[config.mk]
export PLATFORM = ihp-sg13g2
export DESIGN_NAME = pipe_stage_reg
export DESIGN_NICKNAME = d
export VERILOG_FILES = /design/src/rtl/pipe_stage_reg.sv
export SDC_FILE = /design/constraint.sdc
export NUM_CORES = 1
export LEC_CHECK = 0
export BUFFER_PORTS_ARGS = -buffer_cell sg13g2_buf_2
export CORE_ASPECT_RATIO = 1.5
export CORE_MARGIN = 20
export CORE_UTILIZATION = 30
export CTS_CLUSTER_DIAMETER = 120
export DETAILED_ROUTE_END_ITERATION = 6
export PLACE_DENSITY_LB_ADDON = 0.1
export SYNTH_ARGS = -nofsm -noshare
export SYNTH_HDL_FRONTEND = slang
export SYNTH_SLANG_ARGS = --single-unit
[constraint.sdc]
create_clock -name clk -period 1.8 [get_ports clk]
set_input_delay 0.45 -clock clk [delete_from_list [all_inputs] [get_ports clk]]
set_output_delay 0.45 -clock clk [all_outputs]
set_load 0.01 [all_outputs]
[src/rtl/pipe_stage_reg.sv]
// Inter-stage pipeline register: 1-cycle latency, priority reset > flush > stall > load, saturating hold_age.
// Define PIPE_PERF_EN to build the saturating stall_cnt/bubble_cnt counters; otherwise those ports tie to 0.
module pipe_stage_reg #(
  parameter int unsigned DW         = 32,
  parameter int unsigned NCH        = 2,
  parameter logic [31:0] RST_LANE0  = 32'h0000_3000,
  parameter bit          KEEP_LANE0 = 1'b1,
  parameter int unsigned AGE_W      = 4,
  parameter int unsigned CNT_W      = 32
) (
  input  logic              clk,
  input  logic              reset,
  input  logic              in_valid,
  input  logic [NCH*DW-1:0] in_data,
  input  logic              stall,
  input  logic              flush,
  output logic              out_valid,
  output logic [NCH*DW-1:0] out_data,
  output logic [AGE_W-1:0]  hold_age,
  output logic [CNT_W-1:0]  stall_cnt,
  output logic [CNT_W-1:0]  bubble_cnt
);

  localparam int unsigned    W        = NCH * DW;
  localparam logic [DW-1:0]  RST_L0   = DW'(RST_LANE0);
  // Lane 0 holds the reset PC, every upper lane is zero (a NOP).
  localparam logic [W-1:0]   RST_DATA = W'(RST_L0);

  logic             valid_q, valid_d;
  logic [W-1:0]     data_q, data_d;
  logic [AGE_W-1:0] age_q, age_d;
  logic [DW-1:0]    flush_l0;

  always_comb begin
    flush_l0 = KEEP_LANE0 ? in_data[DW-1:0] : RST_L0;
    valid_d  = valid_q;
    data_d   = data_q;
    age_d    = age_q;
    if (flush) begin
      valid_d = 1'b0;
      data_d  = W'(flush_l0);
      age_d   = '0;
    end else if (stall) begin
      if (age_q != '1) age_d = age_q + AGE_W'(1);
    end else begin
      valid_d = in_valid;
      data_d  = in_data;
      age_d   = '0;
    end
  end

  always_ff @(posedge clk or posedge reset) begin
    if (reset) begin
      valid_q <= 1'b0;
      data_q  <= RST_DATA;
      age_q   <= '0;
    end else begin
      valid_q <= valid_d;
      data_q  <= data_d;
      age_q   <= age_d;
    end
  end

  assign out_valid = valid_q;
  assign out_data  = data_q;
  assign hold_age  = age_q;

`ifdef PIPE_PERF_EN
  logic             stall_ev, bubble_ev;
  logic [CNT_W-1:0] stall_cnt_q, stall_cnt_d;
  logic [CNT_W-1:0] bubble_cnt_q, bubble_cnt_d;

  // Holding a bubble is not a stall; an invalid load counts as a bubble.
  assign stall_ev  = !flush && stall && valid_q;
  assign bubble_ev = flush || (!stall && !in_valid);

  always_comb begin
    stall_cnt_d  = stall_cnt_q;
    bubble_cnt_d = bubble_cnt_q;
    if (stall_ev && (stall_cnt_q != '1))   stall_cnt_d  = stall_cnt_q + CNT_W'(1);
    if (bubble_ev && (bubble_cnt_q != '1)) bubble_cnt_d = bubble_cnt_q + CNT_W'(1);
  end

  always_ff @(posedge clk or posedge reset) begin
    if (reset) begin
      stall_cnt_q  <= '0;
      bubble_cnt_q <= '0;
    end else begin
      stall_cnt_q  <= stall_cnt_d;
      bubble_cnt_q <= bubble_cnt_d;
    end
  end

  assign stall_cnt  = stall_cnt_q;
  assign bubble_cnt = bubble_cnt_q;
`else
  assign stall_cnt  = '0;
  assign bubble_cnt = '0;
`endif

endmodule
# Word-level counts from Yosys, hierarchy flattened
# Index checks and enable logic that the tools add are counted.
# word_totals
out_inout_bits	133
elab_cells	14
in_bits	69
regBits	69
# classes
n_eq_ne	3
add_sub_neg	1
n_mux	7
# ops
operator	count
64-bit two-way mux	2
4-bit two-way mux	3
4-bit by 1-bit adder with 4-bit output (second input constant)	1
4-bit != test (second input constant)	1
3-bit by 1-bit != test with 1-bit output (second input constant)	1
1-bit two-way mux	2
2-bit by 1-bit != test with 1-bit output (second input constant)	1

# Longest topological paths before layout
# Gate-level depths: netlist of the first run.
# depth
ltp_word	4
depth_mapped	5
mapped_depth_nobuf	3

# Least setup slack after synthesis of the first run
# No wires, ideal clock.
# synth_timing
path_kind	input to register
from	in flush
to	reg data_q[0], in the netlist out_data[0]
arrival_ns	0.914
setup_time_ns	0.122
setup_slack_ns	0.764
n_path_buf	2
t_required_ns	1.678
path_stages	4
path_cell_list	buf_8 nor2b_2 buf_8 mux2_1
# synth_between
elab_chain_len	1
word_cells_on_any_way	2
cone_classes	eq/ne (1); mux (1)
# synth_rtl
element	line	source
start: declaration	16	input logic flush,
2-bit by 1-bit != test with 1-bit output (no source line) or 64-bit two-way mux (tied branches)	n/a	
end signal: assignment	59	data_q <= data_d;
end: declaration	30	logic [W-1:0] data_q, data_d;
# Several ways; a longest one is shown, not always the timed one.
# A chain may end at the register's enable or synchronous reset.

# Final worst setup path of the first run
# layout_timing
from	reg age_q[1], in the netlist hold_age[1]
to	out hold_age[1]
# layout_rtl
element	line	source
start: declaration	31	logic [AGE_W-1:0] age_q, age_d;
start signal: assignment	60	age_q <= age_d;
end: declaration	19	output logic [AGE_W-1:0] hold_age,
# No word-level cell between the ends.

==> out/metrics.cfg, run 1 <==
[timing]
setup-violations-final=0
fanout_violations=1
max_freq_mhz=908.7
finalCritPeriodShare=0.6114
hold_violations=0
rsz0062_at_grt=no
worstMarginPinSlew_ns=0.2265
tns_ns=0
slew_headroom=0.9097
skew_ns=0.0007664
slew_viol_final=0
fin_crit_ns=1.100

[route]
antenna_left=0
drt-vias-per-instance=4.734
drc=0
wl_um=13590
drtPass1Iterations=4
wire_per_inst_um=28.19
via_count=2282
drt_iter0_markers=70

[yosys]
synth_cell_types=16
ys_top_cells_by_area=dfrbpq_1 60%, mux2_1 9.7%, buf_1 9.1%, a21oi_1 6.3%, nand2b_1 5.4%
syn_inst=299
ys_ff_latch=69
syn_area_mm2=0.005592
ys_seq_area_frac=0.6045
yosysWarnings=1
synth_top_area_frac=0.6045
yosys.area.top_type=dfrbpq_1
syn-mean-instance-area_um2=18.70

[critical_path]
path_cells=buf_2
critPathArrivalTime_ns=0.65
critPathBufInv=1
critical_path_required_ns=1.35
start_kind=register
cp_top_family=flip-flops
crit_fanout=6
worstSetupPathType=register to output pin
crit_slowest_cell=dfrbpq_1
endpoint_kind=output pin
critical-path-max-stage-delay_ns=0.23

[cells_and_area]
drive_above_1_share=0.3382
nNetsFinal=542
final_util=0.4301
fillers=1115
area_delta_synth_final_pct=38.61
finalNonFillerCells=482
insertedDiodeCount=0

[floorplan]
die_w_um=151.5
ios=202
die_h_um=207.2
rows=43
tap-cell-count=0
dieArea_mm2=0.03139
start_util=0.3103
coreArea_mm2=0.01802

[clock_network]
cts.sinks=69
cts.htree.levels=4
cts_root_buf=buf_8
clkLatencyLatePin_ns=0.30
clk_pin_slew_ns=0.03
cts_tree=built
cts_setup_buffers=0
cts_resized=0
cts_buffers=17
holdBufCountCts=0
clk_path_buf_depth=2

[outcome]
violations=max-fanout violations
outcome=finished with violations

[global_route]
grt_max_degree=17
grt_usage=0.06006
first_global_vias=2640
overflow=0
antenna_found_initial=0
grt_pass1_wl_um=19880

[min_path]
hold_path_class=input pin to register

[power_and_ir_drop]
power_density_mw_per_mm2=570.0
leakage_nw=690.6
ir_drop_mv=7.457

[place]
routabilityCongestion=0.6107
hpwl_um=11260
port_buffers=137
place_inst=454

[job]
max_cap_viol_count=0

## per-layer routing
metal   routed length, um  GRT usage  up-vias
Metal2               6311     0.1324     1023
Metal4                  6          0        0
Metal1                  -          -     1257
Metal3               7271     0.1101        2
Metal5                  0          0        -
## worst reg2reg max path, stage by stage, from the launching register on
cell and delay [ns]:
dfrbpq_1 0.23, nand2_1 0.09, nor3_1 0.10, nor3_1 0.05
## area by class of cell
| class | instances | area, um^2 | area share |
|---|---|---|---|
| Inverter | 5 | 29.03 | 0.003745 |
| Clock inverter | 11 | 59.88 | 0.007725 |
| Multi-Input combinational cell | 146 | 1539 | 0.1985 |
| Tie cell | 64 | 464.5 | 0.05993 |
| Sequential cell | 69 | 3380 | 0.4361 |
| Timing Repair Buffer | 170 | 1530 | 0.1973 |
| Clock buffer | 17 | 749.3 | 0.09668 |
## cells in the mapped netlist
library cell / instances
nor2_1: 3
o21ai_1: 1
mux2_1: 30
tielo: 1
inv_1: 5
nand2b_2: 1
nand2b_1: 33
nand3_1: 2
buf_8: 4
dfrbpq_1: 69
nor3_1: 2
buf_1: 70
nand2_1: 34
nor2b_2: 1
a21oi_1: 39
buf_2: 4
## sequential cells by signal, indices dropped and copies added (netlist names)
signal / count
hold_age: 4
out_data: 64
out_valid: 1
## per-stage QoR
| step | total power [mW] | hold slack (ns) | worst slack (ns) | area [um^2] |
|---|---|---|---|---|
| 3_5_place_dp | 2.543 | 0.2898 | 0.3982 | 6942 |
| 4_1_cts | 4.463 | 0.2792 | 0.6860 | 7751 |
| 6_report | 4.418 | 0.2803 | 0.6995 | 7751 |
| 2_1_floorplan | 2.402 | 0.2814 | 0.5438 | 6051 |
| 5_1_grt | 4.581 | 0.2425 | 0.6132 | 7751 |
| 3_3_place_gp | 2.543 | 0.2830 | 0.4458 | 6942 |
## worst paths after layout
check / start / endpoint / slack, ns / cells past startpoint
worst max-delay path: hold_age[1] / hold_age[1] / 0.70 / 1
worst min-delay path: in_data[12] / out_data[12] / 0.28 / 2
worst max register to register: hold_age[0] / hold_age[2] / 1.20 / 3
worst min register to register: out_data[33] / out_data[33] / 0.29 / 2
max in group asynchronous: reset / out_data[61] / 0.94 / 5
min in group asynchronous: reset / out_data[14] / 0.41 / 2
## report_power, final
part           switching, mW  total (mW)  internal (mW)
sequential            0.0316        2.20           2.17
clock                  0.543        1.89           1.35
combinational          0.170       0.330          0.160
## logic make-up after synthesis
group,after synthesis,share of synthesized area
AOI/OAI and AO/OA,40,0.06489
and+or+nand+nor,76,0.1129
other,1,0.001298
DFF,69,0.6045
buffers and inverters,83,0.1191
muxes,30,0.09734
## cell usage in the layout, fill, tap and decap left out, drive strengths merged
master,instances
nand2,34
tielo,64
dfrbpq,69
nand3,2
inv,16
nor3,2
a21oi,39
o21ai,1
nor2,3
nand2b,34
nor2b,1
buf,187
mux2,30
Note: power is estimated with default switching activity, not from simulation.
==> run 2: changes to the inputs <==
--- a/config.mk
+++ b/config.mk
@@ -5,6 +5,7 @@
 export SDC_FILE = /design/constraint.sdc
 export NUM_CORES = 1
 export LEC_CHECK = 0
+export ABC_AREA = 1
 export BUFFER_PORTS_ARGS = -buffer_cell sg13g2_buf_2
 export CORE_ASPECT_RATIO = 1.5
 export CORE_MARGIN = 20
==> constraint.sdc (replaced) <==
create_clock -name clk -period 1.12 [get_ports clk]
set_input_delay 0.28 -clock clk [delete_from_list [all_inputs] [get_ports clk]]
set_output_delay 0.28 -clock clk [all_outputs]
set_load 0.01 [all_outputs]
==> run 2 against run 1 <==
Compared with the run above: the run still ends with max-fanout violations unresolved; worst setup slack got worse by 0.50 ns; non-clock buffer count increased by 6; sequential power grew 61%; clock-buffer cell count did not move; utilization shrank 0.97 points; synthesized cell count grew 22%; final area increased by 2.2%; first-iteration DRC count shrank 20%; area after synthesis rose by 4.4%; clock power is 61% higher; critical path type unchanged; highest routed layer unchanged.
==> out/metrics.cfg, run 2 <==
[critical_path]
crit_fanout=5
r2r_end=hold_age[2]
worst_r2r_startpoint=hold_age[0]
cp_top_family=flip-flops
critical_path_required_ns=0.84
worstSetupPathType=register to output pin
endpoint=hold_age[3]
critPathBufInv=1
crit_slowest_cell=dfrbpq_1
reg2reg_depth=5
endpoint_kind=output pin
path_cells=buf_2
critPathLaunch=hold_age[3]
critPathArrivalTime_ns=0.64
critical-path-max-stage-delay_ns=0.23
r2r_slack_ns=0.46
start_kind=register
worstSetupPathDepth=1

[yosys]
yosys.area.top_type=dfrbpq_1
synth-simple-area-share=0.1038
syn_inst=366
synth_top_area_frac=0.5791
yosysWarnings=1
synth_flop_cell=dfrbpq_1
yosysMostFrequentCell=buf_1
ys_ff_latch=69
ys_top_cells_by_area=dfrbpq_1 58%, o21ai_1 10%, buf_1 8.7%, inv_1 6.4%, nand3_1 5.3%
ys_seq_area_frac=0.5791
synth-compound-area-share=0.1072
syn-mean-instance-area_um2=15.95
synth_common_cells=70 x buf_1, 69 x dfrbpq_1, 69 x inv_1, 67 x o21ai_1
synth_comb_area_leader=buffers and inverters
synth_mux_area_frac=0
synth_cell_types=18
synth_xor_xnor_area_share=0
syn_area_mm2=0.005837

[cells_and_area]
area_delta_synth_final_pct=35.69
drive_above_1_share=0.3116
largest_register_ffs=64
nNetsFinal=612
final_cell_area_mm2=0.007920
final_util=0.4204
insertedDiodeCount=0
fillers=1200
final_common_cell=buf_2
final_cell_mix=142 x buf_2, 79 x inv_1, 69 x dfrbpq_1

[timing]
fanout_violations=1
holdWs_ns=0.1326
hold_violations=0
skew_ns=0.001517
slew_headroom=0.9065
setup-violations-final=0
tns_ns=0
rsz0062_at_grt=no
finalCritPeriodShare=0.8245
worstMarginPinSlew_ns=0.2344
fin_crit_ns=0.9234
setup_slack_ns=0.1966
max_freq_mhz=1083
slew_viol_final=0

[route]
drt_iter0_markers=56
drc=0
via_count=2503
wl_um=14370
antenna_left=0
drtPass1Iterations=4
wire_per_inst_um=26.03
drt-vias-per-instance=4.534

[global_route]
overflow=0
grt_usage=0.06099
first_global_vias=2885
grt_pass1_wl_um=20990
grt_max_degree=17
antenna_found_initial=0

[clock_network]
cts_buffers=17
clk_path_buf_depth=2
clkLatencyLatePin_ns=0.29
cts_resized=0
cts_setup_buffers=0
cts.sinks=69
cts.htree.levels=4
clk_pin_slew_ns=0.03
cts_tree=built
holdBufCountCts=0
cts_root_buf=buf_8

[power_and_ir_drop]
power_density_mw_per_mm2=899.1
leakage_nw=728.8
ir_drop_mv=19.48

[place]
placed_area_mm2=0.007111
place_ws_ns=0.04093
port_buffers=137
hpwl_um=11980
routabilityCongestion=0.6324

[floorplan]
rows=44
tap-cell-count=0
dieArea_mm2=0.03245
ios=202
start_util=0.3098
die_h_um=210.8
die_w_um=153.9
coreArea_mm2=0.01884

[min_path]
hold_path_class=input pin to register

[outcome]
violations=max-fanout violations
outcome=finished with violations

[job]
max_cap_viol_count=0

-- run 2: changes by cell type after synthesis, moves of 4 or more --
cell / delta
a21oi_1: -37
buf_2: -4
inv_1: +64
mux2_1: -30
nand2b_1: -32
nand3_1: +32
o21ai_1: +66
-- run 2: kinds of logic after synthesis --
family,Yosys count
buffers and inverters,153
other,1
flip-flops,69
AO/OA/AOI/OAI,69
AND/OR/NAND/NOR,74
-- run 2: worst min path at each step --
stage	from	end	cells past startpoint
2_1_floorplan	out_data[12]	out_data[12]	2
3_3_place_gp	out_data[10]	out_data[10]	2
3_5_place_dp	out_data[30]	out_data[30]	2
4_1_cts	in_data[13]	out_data[13]	2
5_1_grt	in_data[13]	out_data[13]	2
6_report	in_data[13]	out_data[13]	2
-- run 2: per-stage QoR --
stage          instances  power, mW
3_3_place_gp         524      4.104
2_1_floorplan        429      3.880
4_1_cts              552      7.187
5_1_grt              552      7.369
6_report             552      7.121
3_5_place_dp         524      4.104
-- run 2: layout make-up --
type	count	area, um^2	area share
flip-flops and latches	69	3380	0.4268
repair buffers	176	1620	0.2046
multi-input cells	143	1232	0.1556
clock buffers	17	749.3	0.09462
tie cells	64	464.5	0.05865
inverters	72	413.7	0.05223
clock inverters	11	59.88	0.007560
-- run 2: metal layers --
layer | vias up | wire [um] | track usage
Metal1 | 1428 | - | -
Metal2 | 1073 | 6642 | 0.1294
Metal3 | 2 | 7723 | 0.1154
Metal4 | 0 | 3 | 0
Metal5 | - | 0 | 0
-- run 2: power breakdown --
group          internal [mW]  switching [mW]  total (mW)
Sequential              3.50          0.0517        3.55
Clock                   2.16           0.877        3.04
Combinational          0.225           0.309       0.534
==> run 3: changes to the inputs <==
==> constraint.sdc (replaced) <==
create_clock -name clk -period 0.9 [get_ports clk]
set_input_delay 0.225 -clock clk [delete_from_list [all_inputs] [get_ports clk]]
set_output_delay 0.225 -clock clk [all_outputs]
set_load 0.01 [all_outputs]
==> run 3 against run 2 <==
Compared with the run above: the run still ends with max-fanout violations unresolved; routed wire length is 1.5% higher; combinational power is 36% higher; die area stayed put; sequential share of layout area is 1.6 points lower; critical path type unchanged; largest cell class unchanged; highest routed layer unchanged.
==> out/metrics.cfg, run 3 (synthesis gave the netlist of run 2 again) <==
[place]
hpwl_um=12260
port_buffers=137
placed_area_mm2=0.007403
routabilityCongestion=0.6604

[floorplan]
dieArea_mm2=0.03245
start_util=0.3098
coreArea_mm2=0.01884
die_w_um=153.9
ios=202
tap-cell-count=0
rows=44
die_h_um=210.8

[cells_and_area]
fillers=1171
area_delta_synth_final_pct=41.28
final_util=0.4377
final_cell_mix=147 x buf_2, 79 x inv_1, 67 x o21ai_1
seq_area_mm2=0.003386
insertedDiodeCount=0
largest_register_ffs=64
multiInputGateArea_mm2=0.001232
nNetsFinal=626
final_common_cell=buf_2
drive_above_1_share=0.3304
final_cell_area_mm2=0.008246

[critical_path]
critical-path-max-stage-delay_ns=0.22
endpoint_kind=output pin
crit_fanout=5
critical_path_required_ns=0.67
critPathBufInv=1
critPathLaunch=hold_age[3]
critPathArrivalTime_ns=0.60
start_kind=register
worst_r2r_startpoint=hold_age[0]
worstSetupPathType=register to output pin
crit_slowest_cell=dfrbpq_2
cp_top_family=flip-flops
path_cells=buf_8

[power_and_ir_drop]
totalPowerFinal_mw=8.923
leakage_nw=716.4
power_density_mw_per_mm2=1082
ir_drop_mv=45.19

[clock_network]
cts_tree=built
cts_buffers=17
clk_path_buf_depth=2
cts.sinks=69
cts_root_buf=buf_8
clkLatencyLatePin_ns=0.30
cts.htree.levels=4
clk_pin_slew_ns=0.03

[timing]
rsz0062_at_grt=yes
worstMarginPinSlew_ns=0.1706
fin_crit_ns=0.8249
skew_ns=0.002300
slew_headroom=0.9319
setup-violations-final=0
finalCritPeriodShare=0.9166
fanout_violations=1
hold_violations=0
max_freq_mhz=1212
holdWs_ns=0.07512
slew_viol_final=0
tns_ns=0

[route]
drt-vias-per-instance=4.564
via_count=2583
antenna_left=0
drc=0
drtPass1Iterations=5
drt_iter0_markers=65
wire_per_inst_um=25.76
wl_um=14580

[min_path]
min-delay-start=in_data[13]
hold_path_class=input pin to register

[global_route]
first_global_vias=2899
overflow=0
grt_max_degree=17
grt_pass1_wl_um=21630
grt_usage=0.06219
antenna_found_initial=0

[outcome]
outcome=finished with violations
violations=max-fanout violations

[job]
max_cap_viol_count=0

[run 3: layout make-up]
cell class	count	area share
clock inverters	11	0.007261
repair buffers	190	0.2350
multi-input cells	143	0.1494
clock buffers	17	0.09087
tie cells	64	0.05633
inverters	72	0.05061
flip-flops and latches	69	0.4106
[run 3: path summary, 6_finish.rpt]
path | endpoint | slack, ns | cells after the start
min in group asynchronous | hold_age[1] | 0.25 | 3
max in group asynchronous | out_data[44] | 0.45 | 4
min | out_data[13] | 0.08 | 2
max reg2reg | hold_age[2] | 0.17 | 6
min reg2reg | out_data[16] | 0.28 | 2
max | hold_age[3] | 0.08 | 1
[run 3: repair_timing]
action / in CTS / in global routing
resized for setup: 0 / 4
setup buffers: 0 / 2
setup endpoints to repair: 0 / 3
hold buffers: 0 / 0
[run 3: per-layer routing]
| layer | wire length [um] | part of all wire | track usage | up-vias |
|---|---|---|---|---|
| Metal3 | 7644 | 0.52 | 0.1135 | 10 |
| Metal2 | 6900 | 0.47 | 0.1374 | 1118 |
| Metal4 | 34 | 0.0023 | 0 | 0 |
| Metal1 | - | - | - | 1455 |
| Metal5 | 0 | 0 | 0 | - |
[run 3: power breakdown]
part	switching (mW)	internal [mW]
Sequential	0.0635	4.35
Combinational	0.396	0.332
Clock	1.09	2.69
Total	1.55	7.37
[run 3: metrics by stage]
stage                     instances  setup slack [ns]
after global placement          536          0.001866
after CTS                       564           0.01617
final                           566           0.07509
after global routing            566         -0.002221
after detailed placement        536          -0.02686
after floorplan                 429            0.1849
